$ cat src/rtl/ctrl_pkg.sv
// Shared state codes, control-word table and write-enable mask for the
// multi-cycle datapath controller. One table serves the sequencer, the
// next-state logic and any datapath benches that need the decode.
package ctrl_pkg;

   localparam int ST_W   = 4;
   localparam int CTRL_W = 16;

   localparam logic [ST_W-1:0] S0  = 4'd0;
   localparam logic [ST_W-1:0] S1  = 4'd1;
   localparam logic [ST_W-1:0] S2  = 4'd2;
   localparam logic [ST_W-1:0] S3  = 4'd3;
   localparam logic [ST_W-1:0] S4  = 4'd4;
   localparam logic [ST_W-1:0] S5  = 4'd5;
   localparam logic [ST_W-1:0] S6  = 4'd6;
   localparam logic [ST_W-1:0] S7  = 4'd7;
   localparam logic [ST_W-1:0] S8  = 4'd8;
   localparam logic [ST_W-1:0] S9  = 4'd9;
   localparam logic [ST_W-1:0] S10 = 4'd10;

   // Control word emitted while idle; also the fallback for unused codes.
   localparam logic [CTRL_W-1:0] IDLE_CW = 16'h0000;

   // Bits [3:0] are the register-file and memory write enables; a stall
   // must never let one of these fire while the state is frozen.
   localparam logic [CTRL_W-1:0] WE_MASK = 16'h000F;

   // Per-state datapath control bits, indexed by state code.
   localparam logic [CTRL_W-1:0] CTRL_ROM [0:10] = '{
      16'h0000,   // S0  idle
      16'h8011,   // S1
      16'h4102,   // S2
      16'h2204,   // S3  loop head
      16'h1308,   // S4
      16'h0C41,   // S5
      16'h0A8F,   // S6
      16'h05C3,   // S7
      16'h0336,   // S8
      16'h01E9,   // S9  loop tail
      16'h00F1    // S10 completion
   };

endpackage

$ cat src/rtl/ctrl_decode.sv
// Moore decode of the registered state into the datapath control word.
// Zero latency: purely combinational from the state register.
// During a stall the write enables are forced low so nothing commits.
module ctrl_decode
   import ctrl_pkg::*;
(
   input  logic [ST_W-1:0]   State_i,
   input  logic              Stall_i,
   output logic [CTRL_W-1:0] ControlWord_o
);

   logic [CTRL_W-1:0] w_raw_cw;

   // Table lookup; codes above S10 only appear after a fault, so emit idle.
   always_comb begin
      w_raw_cw = IDLE_CW;
      if (State_i <= S10) begin
         w_raw_cw = CTRL_ROM[State_i];
      end
   end

   // Mask write enables while the sequencer is frozen.
   always_comb begin
      ControlWord_o = w_raw_cw;
      if (Stall_i) begin
         ControlWord_o = w_raw_cw & ~WE_MASK;
      end
   end

endmodule

$ cat src/rtl/control_sequencer.sv
// State register, loop-back iteration guard and status flags of the controller.
// State and flags update one edge after inputs; control word is same-cycle.
// Stall_i freezes state/counter/flags; Abort_i returns to S0 at the next edge.
module control_sequencer
   import ctrl_pkg::*;
#(
   parameter int STATE_W  = 4,
   parameter int CW_W     = 16,
   parameter int ITER_W   = 8,
   parameter int MAX_ITER = 255
)
(
   input  logic               Clk_i,
   input  logic               Rst_i,
   input  logic               Start_i,
   input  logic               Abort_i,
   input  logic               Stall_i,
   input  logic [STATE_W-1:0] NextState_i,
   output logic [STATE_W-1:0] CurrentState_o,
   output logic [CW_W-1:0]    ControlWord_o,
   output logic               Busy_o,
   output logic               Done_o,
   output logic [ITER_W-1:0]  IterCount_o,
   output logic               Overflow_o,
   output logic               Error_o
);

   logic [STATE_W-1:0] r_state;
   logic [ITER_W-1:0]  r_iter;
   logic               r_done;
   logic               r_ovf;
   logic               r_err;

   logic               w_illegal;
   logic               w_loop_back;
   logic               w_at_limit;

   // Classify the incoming next-state code against the current state.
   always_comb begin
      w_illegal   = (NextState_i > S10);
      w_loop_back = (r_state == S9) && (NextState_i == S3);
      w_at_limit  = (r_iter == ITER_W'(MAX_ITER));
   end

   // Sequencing FSM: reset > abort > stall > normal next-state loading.
   always_ff @(posedge Clk_i or posedge Rst_i) begin
      if (Rst_i) begin
         r_state <= S0;
         r_iter  <= '0;
         r_done  <= 1'b0;
         r_ovf   <= 1'b0;
         r_err   <= 1'b0;
      end else if (Abort_i) begin
         r_state <= S0;
         r_done  <= 1'b0;
      end else if (Stall_i) begin
         r_done  <= 1'b0;
      end else begin
         r_done <= 1'b0;
         if (r_state == S0) begin
            if (Start_i) begin
               // A new run clears last run's counter and sticky flags.
               r_iter <= '0;
               r_ovf  <= 1'b0;
               if (w_illegal) begin
                  r_err   <= 1'b1;
                  r_state <= S0;
               end else begin
                  r_err   <= 1'b0;
                  r_state <= NextState_i;
               end
            end
         end else if (w_illegal) begin
            r_state <= S0;
            r_err   <= 1'b1;
         end else if (w_loop_back) begin
            if (w_at_limit) begin
               // Limit reached: finish the run instead of looping again.
               r_state <= S10;
               r_ovf   <= 1'b1;
            end else begin
               r_state <= S3;
               r_iter  <= r_iter + 1'b1;
            end
         end else begin
            r_state <= NextState_i;
            r_done  <= (r_state == S10) && (NextState_i == S0);
         end
      end
   end

   ctrl_decode u_decode (
      .State_i       (r_state),
      .Stall_i       (Stall_i),
      .ControlWord_o (ControlWord_o)
   );

   // Status outputs straight from the registers.
   always_comb begin
      CurrentState_o = r_state;
      Busy_o         = (r_state != S0);
      Done_o         = r_done;
      IterCount_o    = r_iter;
      Overflow_o     = r_ovf;
      Error_o        = r_err;
   end

endmodule

$ cat config.mk
export PLATFORM = ihp-sg13g2
export DESIGN_NAME = control_sequencer
export DESIGN_NICKNAME = d
export VERILOG_FILES = /design/src/rtl/ctrl_pkg.sv /design/src/rtl/ctrl_decode.sv /design/src/rtl/control_sequencer.sv
export SDC_FILE = /design/constraint.sdc
export NUM_CORES = 1
export LEC_CHECK = 0
export BUFFER_PORTS_ARGS = -buffer_cell sg13g2_buf_2
export CORE_MARGIN = 24
export CORE_UTILIZATION = 50
export CTS_CLUSTER_SIZE = 6
export DETAILED_ROUTE_END_ITERATION = 10
export PLACE_DENSITY = 0.75
export REMOVE_ABC_BUFFERS = 1
export SYNTH_ARGS = -nofsm -noshare
export SYNTH_HDL_FRONTEND = slang
export SYNTH_SLANG_ARGS = --single-unit
$ cat constraint.sdc
create_clock -name Clk_i -period 1.4 [get_ports Clk_i]
set_input_delay 0.28 -clock Clk_i [delete_from_list [all_inputs] [get_ports Clk_i]]
set_output_delay 0.28 -clock Clk_i [all_outputs]
set_load 0.03 [all_outputs]
# Word level (Yosys, flattened, before mapping)
# Memory sizes are Yosys's and may differ from the RTL's.
# Cells that the tools add are included.
[word_totals]
ff_bits = 15
out_inout_bits = 32
mem_count = 1
elab_cells = 65
inputBits = 9
mem_bits_ro = 256
[classes]
n_lt_le_gt_ge = 3
muxes = 31
reduce_logical = 12
eq_ne = 9
n_bitwise = 3
add_sub_neg = 1
[mem_list]
columns = ["name", "depth", "width", "read_ports", "rd_clocked_by_memory_dff", "write_ports", "line", "source"]
rows = [
  ["(name not given)", 16, 16, 1, 0, 0, "ctrl_decode.sv:18", "w_raw_cw = CTRL_ROM[State_i];"],
]
[op_table]
columns = ["op", "count"]
rows = [
  ["$mux W16", 3],
  ["$mux W8", 5],
  ["$mux W4", 9],
  ["$mux W1", 14],
  ["$reduce_and A6 Y1", 2],
  ["$add A8 B1 Y8 const B", 1],
  ["$eq A4 B4 Y1 const B", 2],
  ["$eq A8 B8 Y1 const B", 1],
  ["$logic_not A4 Y1", 2],
  ["$reduce_bool A2 Y1", 3],
  ["$ge A5 B5 Y1 const B", 1],
  ["$not A4 Y5", 1],
  ["$eq A4 B2 Y1 const B", 1],
  ["$gt A4 B4 Y1 const B", 1],
  ["$le A4 B4 Y1 const B", 1],
  ["$ne A2 B1 Y1 const B", 2],
  ["$ne A2 B2 Y1 const B", 2],
  ["$reduce_and A4 Y1", 1],
  ["$reduce_bool A4 Y1", 1],
  ["$ne A3 B3 Y1 const B", 1],
  ["$logic_and A1 B1 Y1", 2],
  ["$not A1 Y1", 2],
  ["$reduce_and A2 Y1", 1],
]

# Longest topological paths before layout
# Gate-level depths: netlist of the first run.
[depth]
depth_word = 7
mapped_depth = 6
ltp_nobuf = 5

# Hierarchy
# Synthesis of the first run repeated with hierarchy kept, for this count alone.
[unflattened]
hier_cells = 149
area_unflattened_um2 = 2088.2
[modules_own_cells]
columns = ["mod", "cells_each", "area_per_inst_um2", "n_inst", "seq_area_each_um2"]
rows = [
  ["control_sequencer", 100, 1549.4, 1, 734.8],
  ["ctrl_decode", 49, 538.8, 1, 0.0],
]

# Worst setup path before layout of the first run
# No wires, ideal clock.
[synth_timing]
kind = "reg-to-output"
start = "register r_state[0] (netlist: CurrentState_o[0])"
end = "output ControlWord_o[0]"
path_buffers = 2
arrival_time_ps = 1166
stages_incl_launch_ff = 6
setup_slack_ps = -46
required_time_ps = 1120
path_cell_list = "dfrbpq_1 buf_2 buf_1 a21oi_1 a21oi_1 nor3_1"
[synth_between]
elab_chain_cells = 6
elab_cells_between_ends = 7
classes_between = "order compare: 1; mux: 4; bitwise: 1; memory: 1"
[synth_rtl]
columns = ["item", "line", "source"]
rows = [
  ["from (decl)", "control_sequencer.sv:28", "logic [STATE_W-1:0] r_state;"],
  ["from (signal assigned)", "control_sequencer.sv:70", "r_state <= NextState_i;"],
  ["from (signal assigned)", "control_sequencer.sv:86", "r_state <= NextState_i;"],
  ["$not A4 Y5 (not written as such)", "ctrl_decode.sv:18", ""],
  ["$mem_v2 Z16 W16", "n/a", ""],
  ["$mux W16 (not written as such) (2 in a row)", "ctrl_decode.sv:18", ""],
  ["$mux W16 (*)", "ctrl_decode.sv:17", "if (State_i <= S10) begin"],
  ["$mux W4 (*)", "ctrl_decode.sv:25", "if (Stall_i) begin"],
  ["to (decl)", "control_sequencer.sv:20", "output logic [CW_W-1:0] ControlWord_o,"],
]
# Every way passes the cells marked *; elsewhere a longest branch is shown, timed or not. The select of a mux whose other input is x is not followed.

# Final worst setup path of the first run
[layout_timing]
start = "register r_state[2] (netlist: CurrentState_o[2])"
end = "output ControlWord_o[2]"
# The elaborated chain is that of the path after synthesis.

==> results of run 1 <==
## routing by layer
| layer | part of all wire [%] | routed length, um | track usage, % | vias to the layer above |
|---|---|---|---|---|
| Metal1 | - | - | - | 637 |
| Metal4 | 1.9 | 93 | 0 | 0 |
| Metal5 | 0 | 0 | 0 | - |
| Metal2 | 51 | 2500 | 13.8 | 594 |
| Metal3 | 47 | 2270 | 8.92 | 23 |
## area by class of cell
| class | count | share of cell area [%] |
|---|---|---|
| clock inverters | 1 | 0.217 |
| repair buffers | 57 | 20.6 |
| clock buffers | 5 | 1.81 |
| inverters | 11 | 2.38 |
| multi-input cells | 114 | 45.6 |
| flip-flops and latches | 15 | 29.4 |
## how the worst min path moves through the flow
| stage | slack (ns) | startpoint | endpoint |
|---|---|---|---|
| 2_1_floorplan | 0.35 | Overflow_o | Overflow_o |
| 5_1_grt | 0.28 | NextState_i[1] | CurrentState_o[1] |
| 6_report | 0.29 | NextState_i[1] | CurrentState_o[1] |
| 3_3_place_gp | 0.28 | Overflow_o | Overflow_o |
| 4_1_cts | 0.28 | NextState_i[1] | CurrentState_o[1] |
| 3_5_place_dp | 0.30 | Error_o | Error_o |
## worst reg2reg max path: cells and delay by family (launching register included)
| family | cells | stage delay [ns] |
|---|---|---|
| simple gates | 2 | 0.51 |
| compound gates | 3 | 0.41 |
| flops | 1 | 0.23 |
## flip-flops by register name (all words and copies together), names as in the netlist
register / cells
CurrentState_o: 4
Overflow_o: 1
IterCount_o: 8
Done_o: 1
Error_o: 1
## kinds of logic (layout without fill, tap and decap cells)
family	Yosys count	count (layout)	synth area share [%]
buffers and inverters	18	74	6.61
XOR/XNOR	2	2	1.45
AO/OA/AOI/OAI	38	38	18.7
flip-flops	15	15	36.7
AND/OR/NAND/NOR	69	69	32.0
multiplexers	5	5	4.53
## metrics by stage
step                      hold WS (ns)  worst slack (ns)
after floorplan                  0.354           -0.0494
after global placement           0.279             0.148
after detailed placement         0.297             0.135
after CTS                        0.281            0.0197
after global routing             0.277        -0.0000983
final                            0.289            0.0759
## cells in the mapped netlist (6+ instances only)
cell type	n	area share [%]
o21ai_1	17	7.7
dfrbpq_1	15	37
nor2_1	15	5.4
inv_1	11	3.0
a21oi_1	10	4.5
nand2_1	10	3.6
nor3_1	9	4.1
nand3_1	7	3.2
a21o_1	6	3.8
## power by group through the flow
stage	combinational (W)	sequential, W	clock [W]
global route	0.000201	0.000602	0.000197
global placement	0.000175	0.000609	0
CTS	0.000179	0.000601	0.000178
floorplan	0.0000857	0.000627	0
finish	0.000185	0.000602	0.000176
detailed placement	0.000177	0.000610	0
## timing repair
item | 4_1_cts | 5_1_grt
resized for setup | 1 | 7
pin swaps | 0 | 2
setup buffers | 0 | 3
endpoints found under the setup margin | 3 | 10
cloned | 0 | 0
==> results.toml, run 1 <==
[pwr]
finalPower_w = 0.000963
pwr-share-seq_pct = 62.5
power_density_mw_per_mm2 = 383
p_sw_w = 0.000226
peakVddDrop_mv = 4.12
p_comb_share_pct = 19.2
p_sw_share_pct = 23.5
p_clk_share_pct = 18.2
p_int_w = 0.000737
p_leak_nw = 91.5

[global_routing]
grt_max_degree = 9
grt_pass1_wl_mm = 7.64
grt_pass1_vias = 1199
grt_usage_pct = 5.55
overflow = 0
antenna_found_initial = 0

[placement]
portBuffers = 40
place_inst = 194
placed_cell_area_mm2 = 0.00241
dp_hpwl_mm = 3.85
gp_congestion = 0.567

[routing]
dr.pass1.iters = 4
viasPerCell = 6.18
wl_mm = 4.86
num_vias = 1254
first_iter_violations = 74
ant_nets = 0
route.detailed.drc = 0
wl_per_cell_um = 24.0

[die]
die-area_mm2 = 0.0124
die_width_um = 111
row_count = 16
die_y_um = 111
io_pins = 41
core_area_mm2 = 0.00380
initial_utilization_pct = 52.7
taps = 0

[logic_synthesis]
synth_ff_type = "dfrbpq_1"
postSynthCellCount = 147
synth_seq_area_share_pct = 36.7
yosysUniqueCellTypes = 25
synth_warnings = 1
syn-cell-area_mm2 = 0.00200
ys_ff_latch = 15
synth.avg_cell_area_um2 = 13.6

[timing]
final_max_slew_viol_count = 0
drv_fanout = 0
fmax_ghz = 0.755
finalSetupViolCount = 0
slew_headroom_pct = 87.7
setup_tns_ns = 0
worstMarginPinSlew_ns = 0.309
finalClockSkew_ns = 0.0132
fin_crit_sh_pct = 94.6
finalCriticalPeriod_ns = 1.32
hold_violations = 0

[critical_path]
cp.required_ns = 1.12
critical-path-max-stage-delay_ns = 0.23
arrival_ns = 1.04
cp.depth = 6
end_kind = "primary output"
reg2reg_to = "IterCount_o[6]"
critPathSlowestCell = "dfrbpq_2"
r2r_cells = 5
cp_common_cell = "buf_1"
critPathKind = "reg -> out"
critPathMaxFanout = 8
crit_end = "ControlWord_o[2]"
path_buf_inv = 3
worst_setup_path_start_kind = "register"
path_delay_family = "buffers and inverters"
path_cells = "buf_1 > nor2_2 > nand3_1 > buf_1 > a21oi_1 > buf_2"
critPathLaunch = "CurrentState_o[2]"
reg2reg_setup_slack_ns = 0.13
reg2reg_from = "IterCount_o[1]"

[cells_and_area]
diodes = 0
drive_gt1_share_pct = 29.1
fin_cells = 203
area_delta_synth_final_pct = 25.2
nFillCells = 217
fin_area_mm2 = 0.00251
multi_input_area_mm2 = 0.00114
area.sequential_um2 = 738
final_cell_mix = "buf_2 (49), o21ai_1 (17), nor2_1 (14)"
layout.nets = 213
final_common_cell = "buf_2"
final_core_util_pct = 66.0

[clock_tree]
clockBufferDepth = 2
htreeDepth = 2
clkSinkCount = 15
cts-buffers-inserted = 5
worstSkewPairLatency_ns = 0.19
cts_tree = "done"
holdBufCountCts = 0
path_clk_slew_ns = 0.05
cts-root-buf = "buf_2"

[status]
status = "finished clean"

[flow_run]
drv_cap = 0

[worst_hold_path]
hold_depth = 3
min_path_type = "in -> reg"
(Power assumes the default switching activity.)
==> run 2, diff against run 1 <==
Settings changed: SETUP_SLACK_MARGIN from default to 0.3.
==> run 2 against run 1 <==
Net effect: fmax fell by 4.5%; critical path depth rose by 2; via count rose by 36%; global-route usage rose by 2.2 points; core utilization rose by 23 points; first-iteration DRC count rose to 3.1 times the previous value; non-clock buffer count rose by 36; sequential power barely moved; setup slack got worse by 0.063 ns; highest routed layer is now Metal5.
==> results.toml, run 2 (synthesized netlist as in run 1, its figures left out) <==
[status]
status = "finished clean"

[die]
initial_utilization_pct = 52.7
die_width_um = 111
row_count = 16
core_area_mm2 = 0.00380
die_y_um = 111
io_pins = 41
die-area_mm2 = 0.0124
taps = 0

[timing]
hold_violations = 0
holdWs_ns = 0.311
fin_crit_sh_pct = 99.1
worstMarginPinSlew_ns = 0.317
final_max_slew_viol_count = 0
rsz0062_at_grt = "yes"
fmax_ghz = 0.721
finalCriticalPeriod_ns = 1.39
slew_headroom_pct = 87.4
setup_tns_ns = 0
finalClockSkew_ns = 0.00518
finalSetupViolCount = 0
drv_fanout = 0

[critical_path]
cp_common_cell = "buf_2"
reg2reg_from = "CurrentState_o[2]"
critPathKind = "reg -> reg"
end_kind = "register"
critical-path-max-stage-delay_ns = 0.23
critPathMaxFanout = 5
reg2reg_to = "IterCount_o[0]"
reg2reg_setup_slack_ns = 0.01
r2r_cells = 8
arrival_ns = 1.44
worst_setup_path_start_kind = "register"
cp.required_ns = 1.46
path_cells = "nand2b_2 > buf_2 > nor4_2 > buf_2 > buf_1 > nand3_1 > mux2_1 > o21ai_1"
critPathSlowestCell = "dfrbpq_2"

[pwr]
power_density_mw_per_mm2 = 323
p_sw_share_pct = 26.6
p_comb_share_pct = 27.9
peakVddDrop_mv = 5.00
p_clk_share_pct = 17.2
p_int_w = 0.000807
p_leak_nw = 69.4
pwr-share-seq_pct = 54.9
p_sw_w = 0.000293

[global_routing]
grt_use_metal4_pct = 0.964
antenna_found_initial = 0
metal3_usage_pct = 10.1
grt_pass1_wl_mm = 10.4
grt_pass1_vias = 1422
grt_max_degree = 9
overflow = 0
busiest_layer = "Metal2"
grt_usage_pct = 7.70
grtUsagemetal2_pct = 21.3

[cells_and_area]
drive_gt1_share_pct = 49.8
diodes = 0
largest_reg_flops = 8
area_delta_synth_final_pct = 69.8
final_cell_mix = "buf_2 (41), buf_1 (26), buf_8 (25)"
final_core_util_pct = 89.5
final_common_cell = "buf_2"
layout.nets = 249

[clock_tree]
holdBufCountCts = 0
cts-buffers-inserted = 5
cts-root-buf = "buf_2"
htreeDepth = 2
worstSkewPairLatency_ns = 0.19
clockBufferDepth = 2
path_clk_slew_ns = 0.06
cts_tree = "done"
clkSinkCount = 15

[worst_hold_path]
min_path_type = "reg -> reg"
hold_start = "Overflow_o"
hold_end = "Overflow_o"
hold_depth = 2

[routing]
route.detailed.drc = 0
dr.pass1.iters = 4
viasPerCell = 7.16
wl_mm = 8.82
first_iter_violations = 231
ant_nets = 0
num_vias = 1711
wl_per_cell_um = 36.9

[flow_run]
drv_cap = 0

[placement]
dp_hpwl_mm = 3.85
gp_congestion = 0.567
portBuffers = 40
[run 2: cell count changes in the layout (fill, tap and decap cells not counted), sizes merged]
| cell | delta |
|---|---|
| buf | +36 |
[run 2: per-layer routing]
layer | routed length [um] | part of all wire, % | vias to the layer above
Metal1 | - | - | 712
Metal2 | 3890 | 44 | 797
Metal3 | 3390 | 38 | 195
Metal4 | 1510 | 17 | 7
Metal5 | 25 | 0.28 | -
[run 2: cell type report]
class / count / area, um2
Clock buffer: 5 / 45.4
Fill cell: 96 / 399
Clock inverter: 1 / 5.44
Multi-Input combinational cell: 114 / 1300
Timing Repair Buffer: 93 / 1220
Inverter: 11 / 90.7
Sequential cell: 15 / 744
[run 2: what timing repair did]
item | CTS | global route
gates resized for setup | 70 | 44
setup endpoints to repair | 30 | 32
pin swaps | 27 | 14
setup buffers | 27 | 12
[run 2: through the flow]
step / area, um2 / power [W] / setup WS, ns / cells
final: 3400 / 0.00110 / 0.0128 / 239
after floorplan: 1930 / 0.000712 / -0.0494 / 140
after CTS: 3040 / 0.00101 / 0.181 / 227
after global routing: 3400 / 0.00113 / -0.0406 / 239
after detailed placement: 2410 / 0.000787 / 0.135 / 194
after global placement: 2410 / 0.000785 / 0.148 / 194
[run 2: power groups by stage]
stage	clock network, W	registers (W)	logic (W)
2_1_floorplan	0	0.000627	0.0000857
3_3_place_gp	0	0.000609	0.000175
3_5_place_dp	0	0.000610	0.000177
4_1_cts	0.000178	0.000602	0.000235
5_1_grt	0.000204	0.000604	0.000325
6_report	0.000189	0.000604	0.000307
[run 2: worst max-delay path by stage]
| stage | from | end | slack, ns | depth (start not counted) |
|---|---|---|---|---|
| after floorplan | CurrentState_o[2] | ControlWord_o[0] | -0.05 | 4 |
| after global placement | NextState_i[3] | IterCount_o[5] | 0.15 | 7 |
| after detailed placement | NextState_i[3] | IterCount_o[2] | 0.14 | 7 |
| after CTS | CurrentState_o[1] | ControlWord_o[8] | 0.18 | 6 |
| after global routing | CurrentState_o[2] | IterCount_o[0] | -0.04 | 8 |
| final | CurrentState_o[2] | IterCount_o[0] | 0.01 | 8 |
[run 2: critical path: cells and delay by family, from the launching register on]
kind | cells | cell delay (ns)
simple gates | 3 | 0.41
buf+inv | 3 | 0.35
flops | 1 | 0.23
mux | 1 | 0.16
compound gates | 1 | 0.10
